**config.mk**
```make
export PLATFORM = ihp-sg13g2
export DESIGN_NAME = cordic_scheduler
export DESIGN_NICKNAME = d
export VERILOG_FILES = /design/src/rtl/cordic_pkg.sv /design/src/rtl/cordic_rr_arbiter.sv /design/src/rtl/cordic_scheduler.sv
export SDC_FILE = /design/constraint.sdc
export NUM_CORES = 2
export LEC_CHECK = 0
export ABC_AREA = 1
export ABC_CLOCK_PERIOD_IN_PS = 3500
export BUFFER_PORTS_ARGS = -buffer_cell sg13g2_buf_4
export CAP_MARGIN = 20
export CORE_MARGIN = 18
export CORE_UTILIZATION = 64
export DETAILED_ROUTE_END_ITERATION = 10
export PLACE_DENSITY_LB_ADDON = 0.08
export SLEW_MARGIN = 0
export SYNTH_ARGS = -nofsm -noshare
export SYNTH_HDL_FRONTEND = slang
export SYNTH_SLANG_ARGS = --single-unit
```
**constraint.sdc**
```tcl
create_clock -name clk -period 3.5 [get_ports clk]
set_input_delay 0.35 -clock clk [delete_from_list [all_inputs] [get_ports clk]]
set_output_delay 0.35 -clock clk [all_outputs]
set_load 0.02 [all_outputs]
```
**src/rtl/cordic_pkg.sv**
```systemverilog
// Shared constants, operand vector type and ID-width helper for the CORDIC issue scheduler.
package cordic_pkg;

  localparam int unsigned CORDIC_DATA_W = 32;
  // One pipeline stage per iteration, so this is also the default datapath latency.
  localparam int unsigned CORDIC_ITERS  = 10;

  typedef struct packed {
    logic [CORDIC_DATA_W-1:0] x;
    logic [CORDIC_DATA_W-1:0] y;
    logic [CORDIC_DATA_W-1:0] z;
  } cordic_vec_t;

  // Width of a requester index; never narrower than one bit.
  function automatic int unsigned cordic_id_w(input int unsigned n);
    return (n > 1) ? $clog2(n) : 1;
  endfunction

endpackage

```
**src/rtl/cordic_rr_arbiter.sv**
```systemverilog
// Round-robin arbiter: one-hot grant among valid requesters, search starting after the last
// winner. The pointer advances only when a grant is actually issued.
module cordic_rr_arbiter
  import cordic_pkg::*;
#(
  parameter int unsigned NUM_REQ = 4,
  localparam int unsigned ID_W = cordic_id_w(NUM_REQ)
) (
  input  logic               clk,
  input  logic               rst,
  input  logic [NUM_REQ-1:0] req,
  input  logic               en,
  output logic [NUM_REQ-1:0] gnt,
  output logic [ID_W-1:0]    gnt_id,
  output logic               gnt_any
);

  logic [ID_W-1:0] last_q;

  // Scan from last+1 so the most recent winner has the lowest priority next time.
  always_comb begin
    gnt     = '0;
    gnt_id  = '0;
    gnt_any = 1'b0;
    for (int unsigned k = 1; k <= NUM_REQ; k++) begin
      int unsigned idx;
      idx = 32'(last_q) + k;
      if (idx >= NUM_REQ) idx = idx - NUM_REQ;
      if (en && !gnt_any && req[idx]) begin
        gnt[idx] = 1'b1;
        gnt_id   = ID_W'(idx);
        gnt_any  = 1'b1;
      end
    end
  end

  // Pointer register; reset to the top index so requester 0 wins first.
  always_ff @(posedge clk) begin
    if (rst) begin
      last_q <= ID_W'(NUM_REQ - 1);
    end else if (gnt_any) begin
      last_q <= gnt_id;
    end
  end

endmodule

```
**src/rtl/cordic_scheduler.sv**
```systemverilog
// Shares one non-stallable, fully pipelined CORDIC datapath among NUM_REQ requesters.
// Operands are issued round-robin, one per cycle, and results return in issue order through a
// result FIFO. Issue is throttled by credits so the FIFO can never overflow.
// Optional feature: define CORDIC_SCHED_PERF_EN to add the perf_issued/perf_stall counters.
module cordic_scheduler
  import cordic_pkg::*;
#(
  parameter int unsigned NUM_REQ    = 4,
  parameter int unsigned DATA_W     = CORDIC_DATA_W,
  parameter int unsigned PIPE_LAT   = CORDIC_ITERS,
  parameter int unsigned FIFO_DEPTH = 16,
  localparam int unsigned ID_W      = cordic_id_w(NUM_REQ)
) (
  input  logic                      clk,
  input  logic                      rst,
  // Requester side
  input  logic [NUM_REQ-1:0]        req_valid,
  output logic [NUM_REQ-1:0]        req_ready,
  input  logic [NUM_REQ*DATA_W-1:0] req_x,
  input  logic [NUM_REQ*DATA_W-1:0] req_y,
  input  logic [NUM_REQ*DATA_W-1:0] req_z,
  // Datapath side
  output logic [DATA_W-1:0]         pipe_x,
  output logic [DATA_W-1:0]         pipe_y,
  output logic [DATA_W-1:0]         pipe_z,
  input  logic [DATA_W-1:0]         pipe_xn,
  input  logic [DATA_W-1:0]         pipe_yn,
  input  logic [DATA_W-1:0]         pipe_zn,
  // Result channel
  output logic                      res_valid,
  input  logic                      res_ready,
  output logic [DATA_W-1:0]         res_x,
  output logic [DATA_W-1:0]         res_y,
  output logic [DATA_W-1:0]         res_z,
  output logic [ID_W-1:0]           res_id
`ifdef CORDIC_SCHED_PERF_EN
  ,
  output logic [31:0]               perf_issued,
  output logic [31:0]               perf_stall
`endif
);

  localparam int unsigned CNT_W = $clog2(FIFO_DEPTH + 1);
  localparam int unsigned PTR_W = (FIFO_DEPTH > 1) ? $clog2(FIFO_DEPTH) : 1;
  localparam int unsigned ENT_W = 3 * DATA_W + ID_W;

  // ---------------------------------------------------------------------------
  // Credits and arbitration
  // ---------------------------------------------------------------------------
  logic [CNT_W-1:0]   outst_q, outst_d;
  logic               issue_ok;
  logic               accept;
  logic               pop;
  logic [NUM_REQ-1:0] gnt;
  logic [ID_W-1:0]    gnt_id;

  assign issue_ok = (outst_q < CNT_W'(FIFO_DEPTH));

  cordic_rr_arbiter #(
    .NUM_REQ (NUM_REQ)
  ) u_arb (
    .clk     (clk),
    .rst     (rst),
    .req     (req_valid),
    .en      (issue_ok & ~rst),
    .gnt     (gnt),
    .gnt_id  (gnt_id),
    .gnt_any (accept)
  );

  assign req_ready = gnt;

  // Credit counter: accepted operations not yet popped from the result FIFO.
  always_comb begin
    outst_d = outst_q;
    case ({accept, pop})
      2'b10:   outst_d = outst_q + CNT_W'(1);
      2'b01:   outst_d = outst_q - CNT_W'(1);
      default: outst_d = outst_q;
    endcase
  end

  // Credit register.
  always_ff @(posedge clk) begin
    if (rst) begin
      outst_q <= '0;
    end else begin
      outst_q <= outst_d;
    end
  end

  // ---------------------------------------------------------------------------
  // Issue register
  // ---------------------------------------------------------------------------
  logic [DATA_W-1:0] sel_x, sel_y, sel_z;
  logic              iss_valid_q;
  logic [ID_W-1:0]   iss_id_q;
  logic [DATA_W-1:0] iss_x_q, iss_y_q, iss_z_q;

  // Operand mux for the granted requester.
  always_comb begin
    sel_x = req_x[32'(gnt_id) * DATA_W +: DATA_W];
    sel_y = req_y[32'(gnt_id) * DATA_W +: DATA_W];
    sel_z = req_z[32'(gnt_id) * DATA_W +: DATA_W];
  end

  // Operands hold when idle so the datapath inputs only move on an issue.
  always_ff @(posedge clk) begin
    if (rst) begin
      iss_valid_q <= 1'b0;
      iss_id_q    <= '0;
      iss_x_q     <= '0;
      iss_y_q     <= '0;
      iss_z_q     <= '0;
    end else begin
      iss_valid_q <= accept;
      if (accept) begin
        iss_id_q <= gnt_id;
        iss_x_q  <= sel_x;
        iss_y_q  <= sel_y;
        iss_z_q  <= sel_z;
      end
    end
  end

  assign pipe_x = iss_x_q;
  assign pipe_y = iss_y_q;
  assign pipe_z = iss_z_q;

  // ---------------------------------------------------------------------------
  // Tag pipe, aligned with the datapath stages
  // ---------------------------------------------------------------------------
  logic [PIPE_LAT-1:0] tag_v_q;
  logic [ID_W-1:0]     tag_id_q [PIPE_LAT];

  // Valid bits are reset so garbage left in the datapath after a reset is never captured.
  always_ff @(posedge clk) begin
    if (rst) begin
      tag_v_q <= '0;
    end else begin
      tag_v_q[0] <= iss_valid_q;
      for (int unsigned i = 1; i < PIPE_LAT; i++) begin
        tag_v_q[i] <= tag_v_q[i-1];
      end
    end
  end

  // ID payload shifts freely; it is only meaningful where the matching valid bit is set.
  always_ff @(posedge clk) begin
    tag_id_q[0] <= iss_id_q;
    for (int unsigned i = 1; i < PIPE_LAT; i++) begin
      tag_id_q[i] <= tag_id_q[i-1];
    end
  end

  // ---------------------------------------------------------------------------
  // Result FIFO
  // ---------------------------------------------------------------------------
  logic [ENT_W-1:0] mem_q [FIFO_DEPTH];
  logic [PTR_W-1:0] wr_ptr_q, rd_ptr_q;
  logic [CNT_W-1:0] fcnt_q;
  logic             fifo_we;
  logic             fifo_empty;
  logic             fifo_full;
  logic [ENT_W-1:0] wdata;
  logic [ENT_W-1:0] head;

  function automatic logic [PTR_W-1:0] ptr_inc(input logic [PTR_W-1:0] p);
    return (p == PTR_W'(FIFO_DEPTH - 1)) ? '0 : p + PTR_W'(1);
  endfunction

  assign fifo_we    = tag_v_q[PIPE_LAT-1];
  assign wdata      = {pipe_xn, pipe_yn, pipe_zn, tag_id_q[PIPE_LAT-1]};
  assign fifo_empty = (fcnt_q == '0);
  assign fifo_full  = (fcnt_q == CNT_W'(FIFO_DEPTH));
  assign res_valid  = ~fifo_empty;
  assign pop        = res_valid & res_ready;
  assign head       = mem_q[rd_ptr_q];

  // Pointers and occupancy; simultaneous read and write leave the count unchanged.
  always_ff @(posedge clk) begin
    if (rst) begin
      wr_ptr_q <= '0;
      rd_ptr_q <= '0;
      fcnt_q   <= '0;
    end else begin
      if (fifo_we) wr_ptr_q <= ptr_inc(wr_ptr_q);
      if (pop)     rd_ptr_q <= ptr_inc(rd_ptr_q);
      case ({fifo_we, pop})
        2'b10:   fcnt_q <= fcnt_q + CNT_W'(1);
        2'b01:   fcnt_q <= fcnt_q - CNT_W'(1);
        default: fcnt_q <= fcnt_q;
      endcase
    end
  end

  // Storage array, no reset so it can map onto plain RAM.
  always_ff @(posedge clk) begin
    if (fifo_we) begin
      mem_q[wr_ptr_q] <= wdata;
    end
  end

  // Head entry drives the result; forced to zero while empty so stale storage never shows.
  always_comb begin
    res_x  = '0;
    res_y  = '0;
    res_z  = '0;
    res_id = '0;
    if (!fifo_empty) begin
      {res_x, res_y, res_z, res_id} = head;
    end
  end

  // Credits bound the in-flight count, so a write into a full FIFO means the throttle is broken.
  always_ff @(posedge clk) begin
    if (!rst) begin
      assert (!(fifo_we && fifo_full));
    end
  end

`ifdef CORDIC_SCHED_PERF_EN
  // ---------------------------------------------------------------------------
  // Saturating performance counters
  // ---------------------------------------------------------------------------
  logic [31:0] perf_issued_q, perf_stall_q;
  logic        stall;

  assign stall = (|req_valid) & ~issue_ok;

  // Count accepts and credit-blocked cycles, sticking at all-ones.
  always_ff @(posedge clk) begin
    if (rst) begin
      perf_issued_q <= '0;
      perf_stall_q  <= '0;
    end else begin
      if (accept && (perf_issued_q != '1)) perf_issued_q <= perf_issued_q + 32'd1;
      if (stall && (perf_stall_q != '1))   perf_stall_q  <= perf_stall_q + 32'd1;
    end
  end

  assign perf_issued = perf_issued_q;
  assign perf_stall  = perf_stall_q;
`endif

endmodule

```
**ihp-sg13g2_excerpts/config.mk**
```make
# Some lines of ihp-sg13g2/config.mk
# The design's config.mk overrides what is set with ?=.
export DONT_USE_CELLS += \
sg13g2_lgcp_1 \
sg13g2_sighold \
sg13g2_slgcp_1 \
sg13g2_dfrbp_2
export IO_PLACER_V ?= Metal2
export IO_PLACER_H ?= Metal3
export MIN_ROUTING_LAYER    ?= Metal2
export MAX_ROUTING_LAYER    ?= Metal5
```
**ihp-sg13g2_excerpts/tech.lef**
```lef
# Some lines of ihp-sg13g2/lef/sg13g2_tech.lef
LAYER Metal2
  TYPE ROUTING ;
  DIRECTION VERTICAL ;
  PITCH 0.48 ;
  WIDTH 0.20 ;
END Metal2
LAYER Metal3
  TYPE ROUTING ;
  DIRECTION HORIZONTAL ;
  PITCH 0.42 ;
  WIDTH 0.20 ;
END Metal3
LAYER Metal4
  TYPE ROUTING ;
  DIRECTION VERTICAL ;
  PITCH 0.48 ;
  WIDTH 0.20 ;
END Metal4
LAYER Metal5
  TYPE ROUTING ;
  DIRECTION HORIZONTAL ;
  PITCH 0.42 ;
  WIDTH 0.20 ;
END Metal5
# Some lines of ihp-sg13g2/lef/sg13g2_stdcell.lef
SITE CoreSite
  CLASS CORE ;
  SIZE 0.48 BY 3.78 ;
END CoreSite
```
**ihp-sg13g2_excerpts/setRC.tcl**
```tcl
# Some lines of ihp-sg13g2/setRC.tcl
# Resistance in kohm and capacitance in pF, per um of wire. Final timing uses extracted values instead.
set_layer_rc -layer Metal2 -resistance 2.53519E-03 -capacitance 1.69121E-04
set_layer_rc -layer Metal3 -resistance 1.54329E-03 -capacitance 1.82832E-04
set_layer_rc -layer Metal4 -resistance 6.31424E-04 -capacitance 1.66454E-04
set_layer_rc -layer Metal5 -resistance 6.84051E-04 -capacitance 8.57431E-05
set_wire_rc -signal -resistance 2.07259E-03 -capacitance 1.73072E-04
set_wire_rc -clock -resistance 2.48603E-03 -capacitance 1.44812E-04
```
**ihp-sg13g2_excerpts/cells.lib**
```liberty
/* Excerpt of the cell library that the flow read, with its values unchanged. It holds, for a
   selection of cell families, the type with the most instances after synthesis. It also covers part
   of the worst setup path after synthesis. Delay tables are given for some arcs of that path, cut
   to the rows and columns near its slews and loads. Where several tables fit an arc's edges, the
   slowest sets its delay; tables that set no delay on this path are left out. Everything else is
   left out. */
/* ihp-sg13g2/lib/sg13g2_stdcell_typ_1p20V_25C.lib */
library (sg13g2_stdcell_typ_1p20V_25C) {
  delay_model : table_lookup;
  capacitive_load_unit (1,pf);
  leakage_power_unit : "1pW";
  time_unit : "1ns";
  voltage_unit : "1V";
  nom_temperature : 25;
  nom_voltage : 1.2;
  operating_conditions (sg13g2_stdcell_typ_1p20V_25C) {
    process : 1;
    temperature : 25;
    voltage : 1.2;
  }
  lu_table_template (TIMING_DELAY_7x7ds1) {
    variable_1 : input_net_transition;
    variable_2 : total_output_net_capacitance;
  }
  cell (sg13g2_a21oi_1) {
    area : 9.072;
    cell_leakage_power : 114.477;
    pin (Y) {
      direction : "output";
      function : "!((A1*A2)+B1)";
      max_capacitance : 0.3;
    }
    pin (A1) {
      direction : "input";
      capacitance : 0.00301392;
    }
    pin (A2) {
      direction : "input";
      capacitance : 0.00304949;
    }
    pin (B1) {
      direction : "input";
      capacitance : 0.00287829;
    }
  }
  cell (sg13g2_a21oi_2) {
    area : 14.5152;
    pin (Y) {
      direction : "output";
      function : "!((A1*A2)+B1)";
      max_capacitance : 0.6;
      timing () {
        related_pin : "B1";
        timing_sense : negative_unate;
        timing_type : combinational;
        when : "(A1 * !A2)";
        cell_fall (TIMING_DELAY_7x7ds1) {
          index_1 ("0.0186, 0.0966, 0.174");
          index_2 ("0.001, 0.0468");
          values ( \
            "0.0200406, 0.0739098", \
            "0.0394624, 0.119988", \
            "0.0497939, 0.154382" \
          );
        }
      }
    }
    pin (A1) {
      direction : "input";
      capacitance : 0.00581304;
    }
    pin (A2) {
      direction : "input";
      capacitance : 0.00608028;
    }
    pin (B1) {
      direction : "input";
      capacitance : 0.00564011;
    }
  }
  cell (sg13g2_buf_1) {
    area : 7.2576;
    cell_leakage_power : 110.317;
    pin (X) {
      direction : "output";
      function : "A";
      max_capacitance : 0.3;
    }
    pin (A) {
      direction : "input";
      capacitance : 0.00226339;
    }
  }
  cell (sg13g2_buf_16) {
    area : 45.36;
    pin (X) {
      direction : "output";
      function : "A";
      max_capacitance : 4.8;
      timing () {
        related_pin : "A";
        timing_sense : positive_unate;
        timing_type : combinational;
        cell_rise (TIMING_DELAY_7x7ds1) {
          index_1 ("0.0186, 0.0966");
          index_2 ("0.001, 0.3744");
          values ( \
            "0.0559696, 0.129942", \
            "0.09361, 0.168776" \
          );
        }
      }
    }
    pin (A) {
      direction : "input";
      capacitance : 0.0170499;
    }
  }
  cell (sg13g2_dfrbpq_1) {
    area : 48.9888;
    cell_leakage_power : 510.516;
    pin (Q) {
      direction : "output";
      function : "IQ";
      max_capacitance : 0.3;
    }
    pin (CLK) {
      direction : "input";
      capacitance : 0.00276968;
    }
    pin (D) {
      direction : "input";
      capacitance : 0.00141962;
    }
    pin (RESET_B) {
      direction : "input";
      capacitance : 0.00508666;
    }
    ff (IQ,IQN) {
      clear : "RESET_B'";
      clocked_on : "CLK";
      next_state : "D";
    }
  }
  cell (sg13g2_nand2_1) {
    area : 7.2576;
    cell_leakage_power : 81.2456;
    pin (Y) {
      direction : "output";
      function : "!(A*B)";
      max_capacitance : 0.3;
    }
    pin (A) {
      direction : "input";
      capacitance : 0.00288593;
    }
    pin (B) {
      direction : "input";
      capacitance : 0.00297812;
    }
  }
  cell (sg13g2_nand3b_1) {
    area : 12.7008;
    pin (Y) {
      direction : "output";
      function : "!(!A_N*B*C)";
      max_capacitance : 0.3;
      timing () {
        related_pin : "B";
        timing_sense : negative_unate;
        timing_type : combinational;
        cell_fall (TIMING_DELAY_7x7ds1) {
          index_1 ("0.0186, 0.0966");
          index_2 ("0.001, 0.0234, 0.039");
          values ( \
            "0.0562315, 0.19242, 0.285745", \
            "0.0810279, 0.225939, 0.319727" \
          );
        }
      }
    }
    pin (A_N) {
      direction : "input";
      capacitance : 0.00222256;
    }
    pin (B) {
      direction : "input";
      capacitance : 0.00297309;
    }
    pin (C) {
      direction : "input";
      capacitance : 0.00298984;
    }
  }
  cell (sg13g2_nor2_1) {
    area : 7.2576;
    pin (Y) {
      direction : "output";
      function : "!(A+B)";
      max_capacitance : 0.3;
      timing () {
        related_pin : "B";
        timing_sense : negative_unate;
        timing_type : combinational;
        cell_rise (TIMING_DELAY_7x7ds1) {
          index_1 ("0.0186, 0.0966, 0.174");
          index_2 ("0.001, 0.0234, 0.039");
          values ( \
            "0.0354437, 0.167884, 0.257977", \
            "0.0583183, 0.203188, 0.293381", \
            "0.0706742, 0.236449, 0.327929" \
          );
        }
      }
    }
    pin (A) {
      direction : "input";
      capacitance : 0.00304068;
    }
    pin (B) {
      direction : "input";
      capacitance : 0.00291906;
    }
  }
  cell (sg13g2_o21ai_1) {
    area : 9.072;
    cell_leakage_power : 126.64;
    pin (Y) {
      direction : "output";
      function : "!((A1+A2)*B1)";
      max_capacitance : 0.3;
      timing () {
        related_pin : "B1";
        timing_sense : negative_unate;
        timing_type : combinational;
        when : "(!A1 * A2)";
        cell_rise (TIMING_DELAY_7x7ds1) {
          index_1 ("0.0186, 0.0966, 0.174");
          index_2 ("0.001, 0.0234");
          values ( \
            "0.0262113, 0.103863", \
            "0.049992, 0.147256", \
            "0.0625123, 0.18345" \
          );
        }
      }
    }
    pin (A1) {
      direction : "input";
      capacitance : 0.00337155;
    }
    pin (A2) {
      direction : "input";
      capacitance : 0.0033406;
    }
    pin (B1) {
      direction : "input";
      capacitance : 0.00320963;
    }
  }
}
```
* Cells and area after synthesis, for the excerpt's cell types
** Instances and area
- dfrbpq_1 :: count 1721, area of all instances 84309.7 um^2
- o21ai_1 :: count 1566, area of all instances 14206.8 um^2
- nand2_1 :: count 1441, area of all instances 10458.2 um^2
- buf_1 :: count 854, area of all instances 6198.0 um^2
- a21oi_1 :: count 825, area of all instances 7484.4 um^2
- nor2_1 :: count 457, area of all instances 3316.7 um^2
- buf_16 :: count 3, area of all instances 136.1 um^2
- a21oi_2 :: count 2, area of all instances 29.0 um^2
- nand3b_1 :: count 2, area of all instances 25.4 um^2
- types not in the excerpt (22) :: count 3136, area of all instances 28259.2 um^2
- total :: count 10007, area of all instances 154423.5 um^2

* Worst setup path after synthesis, arc by arc
No wires, ideal clock.
** Launch
- Path type :: input to register
- Arrival at the input port :: 0.3500 ns
** Arcs
- buf_8 :: timing arc A->X, edges fall->fall, input slew 0.0000 ns, load capacitance 0.0214 pF, arc delay 0.0613 ns
- nor2_2 :: timing arc B->Y, edges fall->rise, input slew 0.0230 ns, load capacitance 0.0153 pF, arc delay 0.0764 ns
- nand3_1 :: timing arc B->Y, edges rise->fall, input slew 0.0818 ns, load capacitance 0.0060 pF, arc delay 0.1060 ns
- nand2_1 :: timing arc B->Y, edges fall->rise, input slew 0.0793 ns, load capacitance 0.0057 pF, arc delay 0.0627 ns
- nand2_2 :: timing arc A->Y, edges rise->fall, input slew 0.0479 ns, load capacitance 0.0116 pF, arc delay 0.0608 ns
- o21ai_1 :: timing arc B1->Y, edges fall->rise, input slew 0.0513 ns, load capacitance 0.0116 pF, arc delay 0.0766 ns
- a21oi_2 :: timing arc B1->Y, edges rise->fall, input slew 0.1512 ns, load capacitance 0.0140 pF, arc delay 0.0745 ns
- nand2b_2 :: timing arc B->Y, edges fall->rise, input slew 0.0768 ns, load capacitance 0.0118 pF, arc delay 0.0538 ns
- nand3b_1 :: timing arc B->Y, edges rise->fall, input slew 0.0444 ns, load capacitance 0.0084 pF, arc delay 0.1105 ns
- buf_8 :: timing arc A->X, edges fall->fall, input slew 0.0976 ns, load capacitance 0.0268 pF, arc delay 0.1098 ns
- nand2_2 :: timing arc A->Y, edges fall->rise, input slew 0.0282 ns, load capacitance 0.0087 pF, arc delay 0.0344 ns
- buf_8 :: timing arc A->X, edges rise->rise, input slew 0.0342 ns, load capacitance 0.0560 pF, arc delay 0.0850 ns
- buf_16 :: timing arc A->X, edges rise->rise, input slew 0.0415 ns, load capacitance 0.0610 pF, arc delay 0.0790 ns
- buf_8 :: timing arc A->X, edges rise->rise, input slew 0.0300 ns, load capacitance 0.0353 pF, arc delay 0.0748 ns
- o21ai_1 :: timing arc A2->Y, edges rise->fall, input slew 0.0314 ns, load capacitance 0.0028 pF, arc delay 0.0509 ns
- a21oi_1 :: timing arc B1->Y, edges fall->rise, input slew 0.0351 ns, load capacitance 0.0057 pF, arc delay 0.0787 ns
- nor3_2 :: timing arc C->Y, edges rise->fall, input slew 0.0766 ns, load capacitance 0.0028 pF, arc delay 0.0408 ns
- nor2_1 :: timing arc B->Y, edges fall->rise, input slew 0.0583 ns, load capacitance 0.0014 pF, arc delay 0.0496 ns
** End of the path
- Arrival :: 1.6356 ns
- Data required time :: 3.3782 ns
- Slack :: 1.7426 ns

==> results.sh <==
export IMPL_yosys_area_share_simple=0.249
export IMPL_initial_core_util=0.646
export IMPL_detail_route_drc_violations=0
export IMPL_setup_tns_ps=0
export IMPL_pwr_density_cell_nw_per_um2=286
export IMPL_die_h_um=527
export IMPL_placedInstanceArea_sq_um=180000
export IMPL_period_share=0.903
export IMPL_synth_cell_types=31
export IMPL_gp_routability_congestion=0.696
export IMPL_wl_per_cell_um=28.9
export IMPL_fmax_ghz=0.317
export IMPL_die_w_um=527
export IMPL_critPathRequiredTime_ps=3150
export IMPL_grt_pass1_vias=78400
export IMPL_drv_cap=0
export IMPL_area_growth_pct=24.5
export IMPL_dieArea_sq_um=278000
export IMPL_critPathLaunchType="flop"
export IMPL_vias=79500
export IMPL_crit_arrival_ps=2810
export IMPL_tap_cells=0
export IMPL_postSynthCellCount=10000
export IMPL_cts_made_buffers=265
export IMPL_insertion_delay_ps=450
export IMPL_grt_first_pass_wirelength_um=572000
export IMPL_antenna_found_initial=0
export IMPL_num_io_pins=686
export IMPL_rows=129
export IMPL_synth_xor_area_share=0.000470
export IMPL_synth_area_per_cell_sq_um=15.4
export IMPL_setup_violations=0
export IMPL_power_leakage_nw=4460
export IMPL_clock_skew_ps=16.2
export IMPL_fin_area_sq_um=192000
export IMPL_ys_seq_area_frac=0.546
export IMPL_drive_gt1_frac=0.0802
export IMPL_drv_fanout=1
export IMPL_synth_compound_area_share=0.143
export IMPL_critPathKind="flop to primary output"
export IMPL_ys_ff_latch=1721
export IMPL_tightestPinTransition_ps=743
export IMPL_cp_end_kind="primary output"
export IMPL_place_hpwl_um=292000
export IMPL_clock_sinks=1721
export IMPL_hold_viol=0
export IMPL_layout_nets=13600
export IMPL_synth_comb_area_leader="simple AND/OR/NAND/NOR gates"
export IMPL_clockBufferDepth=4
export IMPL_root_buffer="buf_16"
export IMPL_synth_warnings=1
export IMPL_drv_slew=0
export IMPL_first_iter_violations=5514
export IMPL_vdd_drop_max_uv=13000
export IMPL_antenna_cells=0
export IMPL_outcome="complete, but fails checks"
export IMPL_cts_tree="built"
export IMPL_clk_pin_slew_ps=20
export IMPL_grt_usage=0.170
export IMPL_core_area_sq_um=239000
export IMPL_syn_cell_area_sq_um=154000
export IMPL_numPortBuffers=685
export IMPL_fin_crit_ps=3160
export IMPL_worstPathMaxFanout=8
export IMPL_grt_setup_unrepaired="no"
export IMPL_hold_class="primary input to flop"
export IMPL_final_antenna_net_count=0
export IMPL_htreeDepth=5
export IMPL_slew_headroom=0.704
export IMPL_wl_um=380000
export IMPL_violations="max-fanout violations"
export IMPL_muxShareOfSynthArea=0
export IMPL_grt_max_degree=17
export IMPL_vias_per_cell=6.04
export IMPL_grt_overflow_total=0
export IMPL_drt_pass1_iter_count=7
power by group:
| part | switching [mW] | internal (mW) |
|---|---|---|
| registers | 0.288 | 25.2 |
| logic | 7.81 | 4.47 |
| clock network | 5.94 | 11.4 |
Yosys cell counts:
library cell / n / share of area
nand2_1: 1441 / 0.068
a21oi_1: 825 / 0.048
a21oi_2: 2 / 0.00019
nand2_2: 5 / 0.00035
buf_1: 854 / 0.040
nand4_1: 6 / 0.00042
nand2b_1: 1193 / 0.070
nor2b_2: 2 / 0.00016
nor2b_1: 155 / 0.0091
nand2b_2: 1 / 0.000094
xor2_1: 2 / 0.00019
inv_1: 314 / 0.011
a22oi_1: 1 / 0.000070
xnor2_1: 3 / 0.00028
o21ai_1: 1566 / 0.092
buf_16: 3 / 0.00088
nor2_1: 457 / 0.021
buf_4: 13 / 0.0012
buf_8: 36 / 0.0055
nor3_2: 24 / 0.0025
nand3_1: 1225 / 0.072
nand3b_1: 2 / 0.00016
tiehi: 1 / 0.000047
nor2_2: 2 / 0.00014
nor3_1: 13 / 0.00076
inv_2: 5 / 0.00023
a221oi_1: 23 / 0.0022
dfrbpq_1: 1721 / 0.55
inv_4: 1 / 0.000070
buf_2: 41 / 0.0024
and2_1: 70 / 0.0041
cells in the final DEF, fill, tap and decap left out, drive strengths merged:
| cell | instances |
|---|---|
| nor2 | 459 |
| a22oi | 1 |
| xnor2 | 3 |
| nand3 | 1225 |
| nand4 | 6 |
| tiehi | 1721 |
| nand2b | 1194 |
| and2 | 70 |
| o21ai | 1566 |
| a221oi | 23 |
| inv | 321 |
| nor2b | 157 |
| nand3b | 2 |
| a21oi | 827 |
| xor2 | 2 |
| dlygate4sd3 | 16 |
| nor3 | 37 |
| dfrbpq | 1721 |
| buf | 2361 |
| nand2 | 1446 |
metal layers:
metal	routed length [um]	vias up	part of all wire	track usage
Metal2	185000	36900	0.49	0.408
Metal4	24700	73	0.065	0.0104
Metal3	169000	3423	0.44	0.276
Metal5	651	-	0.0017	0.000181
Metal1	-	39100	-	-
worst paths after layout:
kind	start	end	slack (ps)	depth (start not counted)
min reg2reg	tag_id_q[8][0]	tag_id_q[9][0]	190	0
max reg2reg	u_arb.last_q[0]	pipe_z[21]	640	23
min	pipe_xn[15]	mem_q[14][81]	100	3
max	flop	res_y[16]	340	12
sequential cells by signal, indices dropped and copies added (netlist names), named ones only:
signal	flops
u_arb.last_q	2
iss_id_q	2
pipe_z	32
wr_ptr_q	4
tag_v_q	10
rd_ptr_q	4
mem_q	1568
fcnt_q	5
iss_valid_q	1
pipe_y	32
outst_q	5
pipe_x	32
tag_id_q	20
repair_timing:
action	CTS	global route
setup buffers	0	0
hold buffers	16	0
gates resized for setup	0	0
endpoints found under the hold margin	18	0
cells by family after synthesis:
logic type	after synthesis
AOI/OAI and AO/OA	2417
xor gates and xnor gates	5
buffers and inverters	1267
DFF	1721
other	1
and+or+nand+nor	4596
metrics by stage:
step / power (mW) / hold WS (ps) / cells / setup slack, ps / utilization
after floorplan: 33.0 / 184 / 11700 / 1740 / -
after global placement: 37.3 / 185 / 12900 / 897 / 0.751
after detailed placement: 37.6 / 184 / 12900 / 750 / 0.751
after CTS: 54.8 / 4.29 / 13200 / 252 / 0.804
after global routing: 56.7 / 4.96 / 13200 / 38.6 / 0.804
final: 55.0 / 95.3 / 13200 / 341 / 0.804
worst max-delay path: stages, from the launching register on:
cell      delay, ps
dfrbpq_1        260
buf_1           190
buf_1           220
buf_1           240
buf_1           210
buf_1           220
buf_1           240
buf_1           240
nand3_1         150
nand3_1          70
nand3_1          80
a21oi_1         100
buf_4           130
final cells by class:
class | count | area [sq um]
sequential | 1721 | 84300
multi-input combinational | 7018 | 60600
fill | 9601 | 47000
timing repair buffer | 2103 | 20600
tie | 1721 | 12500
clock buffer | 274 | 12400
inverter | 320 | 1760
clock inverter | 1 | 5.44
Power figures use the tool's default switching activity.
